<file path="src/rtl/mem_port_arbiter.sv">
// mem_port_arbiter: two-requester round-robin arbiter for one shared memory bus.
// Define ARB_TIMEOUT_EN to abort busy transactions after TIMEOUT_CYCLES with err.
module mem_port_arbiter #(
    parameter int ADDR_W         = 32,
    parameter int DATA_W         = 32,
    parameter int TIMEOUT_CYCLES = 16
) (
    input  logic              clk,
    input  logic              rst,
    input  logic              req0,
    input  logic              req1,
    input  logic [ADDR_W-1:0] addr0,
    input  logic [ADDR_W-1:0] addr1,
    input  logic [DATA_W-1:0] wdata0,
    input  logic [DATA_W-1:0] wdata1,
    input  logic              we0,
    input  logic              we1,
    output logic              ack0,
    output logic              ack1,
    output logic [DATA_W-1:0] rdata,
    output logic              err,
    output logic              grant_sel,
    output logic              bus_valid,
    output logic [ADDR_W-1:0] bus_addr,
    output logic [DATA_W-1:0] bus_wdata,
    output logic              bus_we,
    input  logic              bus_ready,
    input  logic [DATA_W-1:0] bus_rdata
);
    typedef enum logic [1:0] {IDLE, BUSY0, BUSY1} state_t;

    state_t            state_q, state_d;
    logic              last_q, last_d;
    logic              ack0_q, ack0_d, ack1_q, ack1_d, err_q, err_d;
    logic              valid_q, valid_d, we_q, we_d, gsel_q, gsel_d;
    logic [ADDR_W-1:0] addr_q, addr_d;
    logic [DATA_W-1:0] wdata_q, wdata_d, rdata_q, rdata_d;
    logic              elig0, elig1, pick0, pick1, timeout;

    // A requester seeing its ack this cycle is not re-granted until next cycle.
    assign elig0 = req0 & ~ack0_q;
    assign elig1 = req1 & ~ack1_q;
    assign pick0 = elig0 & (~elig1 | last_q);
    assign pick1 = elig1 & (~elig0 | ~last_q);

`ifdef ARB_TIMEOUT_EN
    localparam int CW = $clog2(TIMEOUT_CYCLES + 1);
    logic [CW-1:0] cnt_q, cnt_d;

    assign cnt_d   = (state_q == IDLE) ? '0 : cnt_q + CW'(1);
    assign timeout = (state_q != IDLE) & ~bus_ready & (cnt_q == CW'(TIMEOUT_CYCLES - 1));

    always_ff @(posedge clk) begin
        if (rst) cnt_q <= '0;
        else     cnt_q <= cnt_d;
    end
`else
    localparam int unused_timeout_cycles = TIMEOUT_CYCLES;
    assign timeout = 1'b0;
`endif

    always_comb begin
        state_d = state_q;
        last_d  = last_q;
        ack0_d  = 1'b0;
        ack1_d  = 1'b0;
        err_d   = 1'b0;
        valid_d = valid_q;
        we_d    = we_q;
        gsel_d  = gsel_q;
        addr_d  = addr_q;
        wdata_d = wdata_q;
        rdata_d = rdata_q;
        if (state_q == IDLE) begin
            if (pick0 | pick1) begin
                state_d = pick0 ? BUSY0 : BUSY1;
                valid_d = 1'b1;
                gsel_d  = pick0;
                addr_d  = pick0 ? addr0 : addr1;
                wdata_d = pick0 ? wdata0 : wdata1;
                we_d    = pick0 ? we0 : we1;
            end
        end else if (bus_ready | timeout) begin
            state_d = IDLE;
            last_d  = (state_q == BUSY1);
            ack0_d  = (state_q == BUSY0);
            ack1_d  = (state_q == BUSY1);
            err_d   = timeout;
            rdata_d = timeout ? '0 : bus_rdata;
            valid_d = 1'b0;
            we_d    = 1'b0;
            gsel_d  = 1'b0;
        end
    end

    always_ff @(posedge clk) begin
        if (rst) begin
            state_q <= IDLE;
            last_q  <= 1'b1;
            ack0_q  <= 1'b0;
            ack1_q  <= 1'b0;
            err_q   <= 1'b0;
            valid_q <= 1'b0;
            we_q    <= 1'b0;
            gsel_q  <= 1'b0;
            addr_q  <= '0;
            wdata_q <= '0;
            rdata_q <= '0;
        end else begin
            state_q <= state_d;
            last_q  <= last_d;
            ack0_q  <= ack0_d;
            ack1_q  <= ack1_d;
            err_q   <= err_d;
            valid_q <= valid_d;
            we_q    <= we_d;
            gsel_q  <= gsel_d;
            addr_q  <= addr_d;
            wdata_q <= wdata_d;
            rdata_q <= rdata_d;
        end
    end

    assign ack0      = ack0_q;
    assign ack1      = ack1_q;
    assign err       = err_q;
    assign rdata     = rdata_q;
    assign grant_sel = gsel_q;
    assign bus_valid = valid_q;
    assign bus_addr  = addr_q;
    assign bus_wdata = wdata_q;
    assign bus_we    = we_q;
endmodule
</file>
<file path="config.mk">
export PLATFORM = ihp-sg13g2
export DESIGN_NAME = mem_port_arbiter
export DESIGN_NICKNAME = d
export VERILOG_FILES = /design/src/rtl/mem_port_arbiter.sv
export SDC_FILE = /design/constraint.sdc
export NUM_CORES = 1
export LEC_CHECK = 0
export ABC_AREA = 1
export BUFFER_PORTS_ARGS = -buffer_cell sg13g2_buf_2
export CORE_MARGIN = 20
export CORE_UTILIZATION = 48
export DETAILED_ROUTE_END_ITERATION = 12
export PLACE_DENSITY = 0.82
export SLEW_MARGIN = 10
export SYNTH_ARGS = -nofsm -noshare
export SYNTH_HDL_FRONTEND = slang
export SYNTH_SLANG_ARGS = --single-unit
</file>
<file path="constraint.sdc">
create_clock -name clk -period 1.4 [get_ports clk]
set_input_delay 0.28 -clock clk [delete_from_list [all_inputs] [get_ports clk]]
set_output_delay 0.28 -clock clk [all_outputs]
set_load 0.005 [all_outputs]
</file>
==> impl_metrics.yaml, run 1 <==
power:
  p_comb_share_pct: 16.0
  switchingPower_uw: 1470
  power.leakage_uw: 0.400
  power.share.clock_pct: 22.1
  p_seq_share_pct: 62.0
  intPower_uw: 5820
  p_sw_share_pct: 20.1
  p_per_area_nw_per_um2: 569
  ir_worst_vdd_mv: 7.74
cells_and_area:
  diodes: 0
  finalCoreUtilization_pct: 70.7
  mostFrequentLayoutCell: "buf_2"
  area_delta_synth_final_pct: 41.2
  drive_above_1_share_pct: 31.9
  final_cell_mix: "buf_2, nor2_1, dfrbpq_1, tiehi, o21ai_1"
  nFillCells: 940
  nets: 1165
  fin_cells: 1005
timing:
  drv_slew: 0
  period_minus_slack_ps: 1220
  hold_slack_ps: 114
  tns_ps: 0
  period_share_pct: 87.4
  maxClockFrequency_ghz: 0.817
  finalWorstSetupSlack_ps: 177
  drv_fanout: 1
  rsz0062_at_grt: "no"
  slew-limit-headroom_pct: 86.6
  finalHoldViolCount: 0
  setup_viol: 0
  skew_ps: 4.67
  tightest_slew_ps: 335
clock_network:
  clk_latency_ps: 330
  clk_pin_slew_ps: 40
  cts_resized: 0
  cts_tree: "built"
  cts_buffers: 17
  ctsLongestPathBuffers: 2
  root_buffer: "buf_4"
  cts_sinks: 103
  cts_hold_buf: 0
  post-cts-setup-buffer-count: 0
  h-tree-depth: 4
die:
  die-area_sq_um: 31500
  core_area_sq_um: 18100
  rows: 35
  n_tap_cell: 0
  dieHeight_um: 177
  start_util_pct: 50.1
  ios: 269
  die_width_um: 177
drt:
  dr_wl_metal4_um: 451
  drt-initial-drc-count: 270
  wl_um: 24300
  wl_per_cell_um: 24.2
  top_layer_used: "Metal4"
  routed-wl-metal3_um: 10700
  vias_per_cell: 4.93
  dr.pass1.iters: 4
  wl_metal2_um: 13200
  drc: 0
  ant_nets: 0
  vias: 4953
yosys:
  yosys_warnings: 1
  ys_seq_elements: 103
  yosysUniqueCellTypes: 22
  yosys-top-cells-area: "dfrbpq_1, nor2_1, o21ai_1"
  synth_area_leader_cell: "dfrbpq_1"
  synthCells: 589
  syn-cell-area_sq_um: 9070
  synth_seq_area_share_pct: 55.7
  syn_area_per_cell_sq_um: 15.4
  netlist.area_leader.share_pct: 55.7
placed_design:
  dp_slack_ps: 109
  gp_congestion: 0.616
  place_inst: 979
  hpwl_um: 20800
  portBuffers: 267
grt:
  grtUsageTotal_pct: 10.2
  grt_max_degree: 17
  grt_pass1_vias: 5090
  grt_pass1_wl_um: 35500
  grt_antenna_before_repair: 0
  grt_overflow: 0
setup_path:
  critPathMostFrequentCell: "o21ai_1"
  slowest_delay_ps: 310
  arrival_ps: 1420
  critPathLaunchType: "flop"
  crit_fanout: 8
  critPathKind: "reg2reg"
  slowest_stage: "o21ai_1"
  end_kind: "flop"
  crit_chain: "o21ai_1 > buf_2 > buf_1 > o21ai_1 > a21oi_1"
  cp_data_required_time_ps: 1600
job:
  maxCapViolCount: 0
run_status:
  violations: "fanout limit"
  status: "complete, but fails checks"
hold_path:
  hp-class: "in2reg"
metrics by stage:
step	total power (uW)	instance area, sq um
finish	7290	12800
global route	7580	12800
CTS	7330	12800
detailed placement	5720	12400
global placement	5680	12400
floorplan	5110	9810
power by group through the flow:
stage	Combinational [uW]	Sequential [uW]	Clock, uW
after floorplan	559	4550	0
after global placement	1140	4550	0
after detailed placement	1160	4560	0
after CTS	1160	4520	1650
after global routing	1290	4540	1750
final	1160	4520	1610
sequential cells by signal, indices dropped and copies added (netlist names):
register,cells
bus_wdata,32
bus_addr,32
ack1,1
bus_we,1
bus_valid,1
ack0,1
last_q,1
state_q,2
rdata,32
per-layer routing:
metal	global-route usage [%]	up-vias
Metal5	0	-
Metal4	0	0
Metal3	16.0	74
Metal2	25.9	2165
Metal1	-	2714
worst max-delay path, delay by kind of cell, from the launching register on:
family	cells	cell delay (ps)
DFF	1	230
AOI/OAI and AO/OA	3	490
buffers and inverters	2	380
synthesized netlist by cell type (all sizes together):
library cell and instances:
nand4 16, dfrbpq 103, nor2 117, o21ai 77, nand3b 1, tiehi 1
tielo 1, inv 57, nand2 53, nor2b 14, buf 46, nor3 44
a21oi 42, nand3 17
final cells by class:
class / instances / area (sq um) / share of cell area [%]
Clock buffer: 17 / 392 / 3.06
Clock inverter: 9 / 49.0 / 0.383
Inverter: 57 / 318 / 2.48
Multi-Input combinational cell: 381 / 3250 / 25.4
Sequential cell: 103 / 5050 / 39.4
Tie cell: 104 / 755 / 5.90
Timing Repair Buffer: 334 / 2990 / 23.4
cells by family (layout without fill, tap and decap cells):
family                 after synthesis  in the layout  share of synthesized area [%]
DFF                                103            103                           55.7
and+or+nand+nor                    262            262                           23.9
other                                2            104                          0.160
buffers and inverters              103            417                           8.39
AOI/OAI and AO/OA                  119            119                           11.9
final timing paths:
check                                start            to  slack, ps  depth (start not counted)
worst max-delay path            state_q[0]      rdata[5]        180                          5
worst min-delay path                   rst  bus_addr[14]        110                          2
worst max register to register  state_q[0]      rdata[5]        180                          5
worst min register to register   rdata[24]     rdata[24]        290                          2
(Power assumes the default switching activity.)
==> inputs of run 2 (changes only) <==
--- a/config.mk
+++ b/config.mk
@@ -8,9 +8,9 @@
 export ABC_AREA = 1
 export BUFFER_PORTS_ARGS = -buffer_cell sg13g2_buf_2
 export CORE_MARGIN = 20
-export CORE_UTILIZATION = 48
+export CORE_UTILIZATION = 43
 export DETAILED_ROUTE_END_ITERATION = 12
-export PLACE_DENSITY = 0.82
+export PLACE_DENSITY = 0.78
 export SLEW_MARGIN = 10
 export SYNTH_ARGS = -nofsm -noshare
 export SYNTH_HDL_FRONTEND = slang
==> constraint.sdc (replaced) <==
create_clock -name clk -period 1.1 [get_ports clk]
set_input_delay 0.22 -clock clk [delete_from_list [all_inputs] [get_ports clk]]
set_output_delay 0.22 -clock clk [all_outputs]
set_load 0.005 [all_outputs]
==> impl_metrics.yaml, run 2 (synthesis results as in run 1) <==
setup_path:
  end_kind: "output port"
  crit_fanout: 2
  rr_startpoint: "ack1"
  cp_data_required_time_ps: 880
  critPathLaunchType: "flop"
  arrival_ps: 850
  critPathKind: "reg2out"
  reg2reg_to: "bus_wdata[29]"
  r2r_setup_slack_ps: 50
  reg2reg_depth: 9
placed_design:
  place_area_sq_um: 12700
  gp_congestion: 0.625
  portBuffers: 267
  dp_slack_ps: -59.2
  hpwl_um: 21200
timing:
  finalWorstSetupSlack_ps: 32.3
  period_share_pct: 97.1
  slew-limit-headroom_pct: 93.0
  period_minus_slack_ps: 1070
  tightest_slew_ps: 175
  finalHoldViolCount: 0
  drv_slew: 0
  rsz0062_at_grt: "yes"
  skew_ps: 12.3
  maxClockFrequency_ghz: 0.937
  drv_fanout: 1
  setup_viol: 0
  hold_slack_ps: 78.2
hold_path:
  worstHoldPathCells: 2
  min_from: "rst"
  hp-class: "in2reg"
  hold_end: "state_q[1]"
drt:
  drt-initial-drc-count: 215
  ant_nets: 0
  vias: 5034
  wl_per_cell_um: 24.7
  vias_per_cell: 4.88
  drc: 0
  wl_um: 25500
  dr.pass1.iters: 5
clock_network:
  ctsLongestPathBuffers: 2
  cts_sinks: 103
  cts_tree: "built"
  h-tree-depth: 4
  clk_pin_slew_ps: 30
  cts_buffers: 17
  clk_latency_ps: 300
  root_buffer: "buf_8"
  cts_hold_buf: 0
cells_and_area:
  finalInstanceArea_sq_um: 13900
  final_cell_mix: "buf_2, tiehi, dfrbpq_1"
  multi_input_area_sq_um: 3380
  area_delta_synth_final_pct: 53.4
  ff_latch_area_sq_um: 5050
  drive_above_1_share_pct: 37.6
  nFillCells: 1031
  diodes: 0
  nets: 1192
  mostFrequentLayoutCell: "buf_2"
grt:
  grt_pass1_wl_um: 36900
  gr-usage-metal3_pct: 15.7
  metal4_usage_pct: 0
  grtUsageTotal_pct: 9.61
  grt_pass1_vias: 5291
  grtUsagemetal2_pct: 23.6
  grt_max_degree: 17
  grt_antenna_before_repair: 0
  busiest_layer: "Metal2"
  grt_overflow: 0
power:
  p_per_area_nw_per_um2: 780
  ir_worst_vdd_mv: 8.60
  power.leakage_uw: 0.495
die:
  rows: 37
  dieHeight_um: 185
  ios: 269
  start_util_pct: 44.7
  die-area_sq_um: 34300
  n_tap_cell: 0
  die_width_um: 185
  core_area_sq_um: 20300
job:
  maxCapViolCount: 0
run_status:
  violations: "fanout limit"
  status: "complete, but fails checks"
==> run 2: cell count changes in the layout (fill, tap and decap cells not counted), moves of 6 or more <==
cell    change
buf_16     +16
buf_4      +11
buf_1       -6
nor2_1     -14
nor2_2     +14
nor3_1      -7
nor3_2      +7
==> run 2: final cells by class <==
cell class                      count  area share (%)
Timing Repair Buffer              361            25.9
Clock buffer                       17            5.39
Sequential cell                   103            36.3
Clock inverter                      9           0.352
Multi-Input combinational cell    381            24.3
Inverter                           57            2.31
Tie cell                          104            5.43
==> run 2: routing by layer <==
layer / up-vias / share of wire, % / wire [um]
Metal2: 2195 / 54 / 13700
Metal4: 0 / 1.4 / 360
Metal1: 2768 / - / -
Metal5: - / 0 / 0
Metal3: 71 / 45 / 11400
==> run 2: critical path: stages, from the launching register on <==
cell and delay [ps]:
dfrbpq_1 200, buf_1 80, buf_1 70, buf_1 70, buf_1 60, buf_2 70
==> run 2: repair_timing <==
item,in CTS,in global routing
gates cloned,0,0
pin swaps,2,12
setup endpoints to repair,9,69
gates resized for setup,2,59
setup buffers,1,9
==> run 2: worst max-delay path by stage <==
stage / slack, ps / start / depth (start not counted) / end
6_report: 30 / ack0 / 5 / ack0
5_1_grt: -70 / ack1 / 10 / bus_addr[14]
4_1_cts: 8 / ack1 / 7 / bus_wdata[26]
3_5_place_dp: -60 / req1 / 7 / bus_wdata[26]
3_3_place_gp: -40 / req0 / 8 / bus_wdata[26]
2_1_floorplan: 90 / state_q[0] / 10 / bus_wdata[14]
==> run 2: per-stage QoR <==
step | power, uW | utilization (%) | std cells | TNS (ps)
detailed placement | 7430 | 62.8 | 996 | -752
global route | 11200 | 68.6 | 1032 | -1750
finish | 10800 | 68.6 | 1032 | 0
CTS | 10800 | 66.8 | 1023 | 0
global placement | 7390 | 62.8 | 996 | -437
floorplan | 6500 | - | 691 | 0
==> run 2: report_power, final <==
part / switching, uW / total, uW / internal (uW)
combinational: 873 / 1770 / 895
clock: 1110 / 3320 / 2200
sequential: 145 / 5760 / 5620
==> inputs of run 3 (changes only) <==
--- a/config.mk
+++ b/config.mk
@@ -8,9 +8,9 @@
 export ABC_AREA = 1
 export BUFFER_PORTS_ARGS = -buffer_cell sg13g2_buf_2
 export CORE_MARGIN = 20
-export CORE_UTILIZATION = 43
+export CORE_UTILIZATION = 52
 export DETAILED_ROUTE_END_ITERATION = 12
-export PLACE_DENSITY = 0.78
+export PLACE_DENSITY = 0.88
 export SLEW_MARGIN = 10
 export SYNTH_ARGS = -nofsm -noshare
 export SYNTH_HDL_FRONTEND = slang
==> constraint.sdc (replaced) <==
create_clock -name clk -period 1.23 [get_ports clk]
set_input_delay 0.246 -clock clk [delete_from_list [all_inputs] [get_ports clk]]
set_output_delay 0.246 -clock clk [all_outputs]
set_load 0.005 [all_outputs]
==> impl_metrics.yaml, run 3 (synthesis results as in run 1) <==
setup_path:
  end_kind: "flop"
  crit_fanout: 8
  critPathLaunchType: "flop"
  arrival_ps: 1320
  cp_data_required_time_ps: 1440
  critPathKind: "reg2reg"
clock_network:
  clk_latency_ps: 330
  cts_tree: "built"
  cts_sinks: 103
  cts_hold_buf: 0
  post-cts-setup-buffer-count: 0
  h-tree-depth: 4
  ctsLongestPathBuffers: 2
  root_buffer: "buf_4"
  cts_buffers: 17
  clk_pin_slew_ps: 40
timing:
  maxClockFrequency_ghz: 0.899
  finalWorstSetupSlack_ps: 117
  period_minus_slack_ps: 1110
  rsz0062_at_grt: "no"
  setup_viol: 0
  skew_ps: 5.96
  slew-limit-headroom_pct: 92.7
  drv_fanout: 1
  drv_slew: 0
  finalHoldViolCount: 0
  tightest_slew_ps: 182
  period_share_pct: 90.5
cells_and_area:
  final_cell_mix: "buf_2, nor2_1, dfrbpq_1, tiehi, o21ai_1"
  fin_cells: 1016
  nets: 1176
  mostFrequentLayoutCell: "buf_2"
  diodes: 0
  drive_above_1_share_pct: 32.7
  area_delta_synth_final_pct: 42.7
drt:
  drc: 0
  drt-initial-drc-count: 255
  vias: 5071
  wl_per_cell_um: 24.3
  ant_nets: 0
  vias_per_cell: 4.99
  dr.pass1.iters: 4
  wl_um: 24700
power:
  fin_total_pwr_uw: 8340
  ir_worst_vdd_mv: 10.7
  power.leakage_uw: 0.329
  p_per_area_nw_per_um2: 645
die:
  core_area_sq_um: 16900
  n_tap_cell: 0
  die_width_um: 172
  rows: 34
  start_util_pct: 53.6
  ios: 269
  dieHeight_um: 172
  die-area_sq_um: 29600
grt:
  grt_max_degree: 17
  grtUsageTotal_pct: 11.0
  grt_antenna_before_repair: 0
  grt_pass1_vias: 5291
  grt_pass1_wl_um: 36000
  grt_overflow: 0
placed_design:
  hpwl_um: 20800
  dp_slack_ps: -92.7
  gp_congestion: 0.615
  portBuffers: 267
  place_inst: 990
run_status:
  violations: "fanout limit"
  status: "complete, but fails checks"
job:
  maxCapViolCount: 0
hold_path:
  hp-class: "in2reg"
## run 3: cell types whose count changed in the layout (fill, tap and decap cells not counted), moves of 4 or more
cell     before  now
nor3_1       37   44
nor2b_1       4    9
buf_4        14    8
nor2_1       92  106
nor3_2        7    0
nor2b_2      10    5
nor2_2       25   11
buf_8        24   20
buf_1        44   51
buf_16       16    0
## run 3: per-layer routing
metal | wire length, um | GRT usage (%) | vias to the layer above
Metal5 | 0 | 0 | -
Metal2 | 13500 | 28.3 | 2226
Metal1 | - | - | 2732
Metal4 | 487 | 0.0312 | 0
Metal3 | 10700 | 17.0 | 113
## run 3: metrics by stage
stage               utilization (%)  hold WS, ps  setup TNS, ps  cell area (sq um)
finish                         76.6         91.7              0              12900
global route                   76.6         65.4              0              12900
CTS                            76.5         78.3              0              12900
detailed placement             73.9          277           -591              12500
global placement               73.7          274              0              12500
floorplan                         -          273              0               9810
## run 3: path summary, 6_finish.rpt
path | cells past startpoint | endpoint | slack (ps) | start
worst min-delay path | 3 | bus_wdata[22] | 90 | wdata1[22]
worst max register to register | 7 | bus_addr[15] | 120 | state_q[1]
worst min register to register | 2 | rdata[21] | 290 | rdata[21]
worst max-delay path | 7 | bus_addr[15] | 120 | state_q[1]
## run 3: final cells by class
type                            instances  area [sq um]
Clock buffer                           17           392
Clock inverter                          9          49.0
Fill cell                             778          3960
Inverter                               57           318
Multi-Input combinational cell        381          3250
Sequential cell                       103          5050
Tie cell                              104           755
Timing Repair Buffer                  345          3130
## run 3: what timing repair did
item | 4_1_cts | 5_1_grt
cloned | 0 | 0
resized for setup | 1 | 5
hold endpoints to repair | 0 | 0
endpoints found under the setup margin | 2 | 10
## run 3: power breakdown
part	switching [uW]	total [uW]	internal (uW)
clock	818	1820	1000
sequential	130	5140	5010
combinational	732	1380	646
total	1680	8340	6660
## run 3: worst max-delay path, stage by stage, from the launching register on
cell and delay, ps:
dfrbpq_1 220, nor2_2 110, buf_1 200, buf_2 170, nand4_1 130, nand2_1 70, nor2_1 50, nor2_1 50
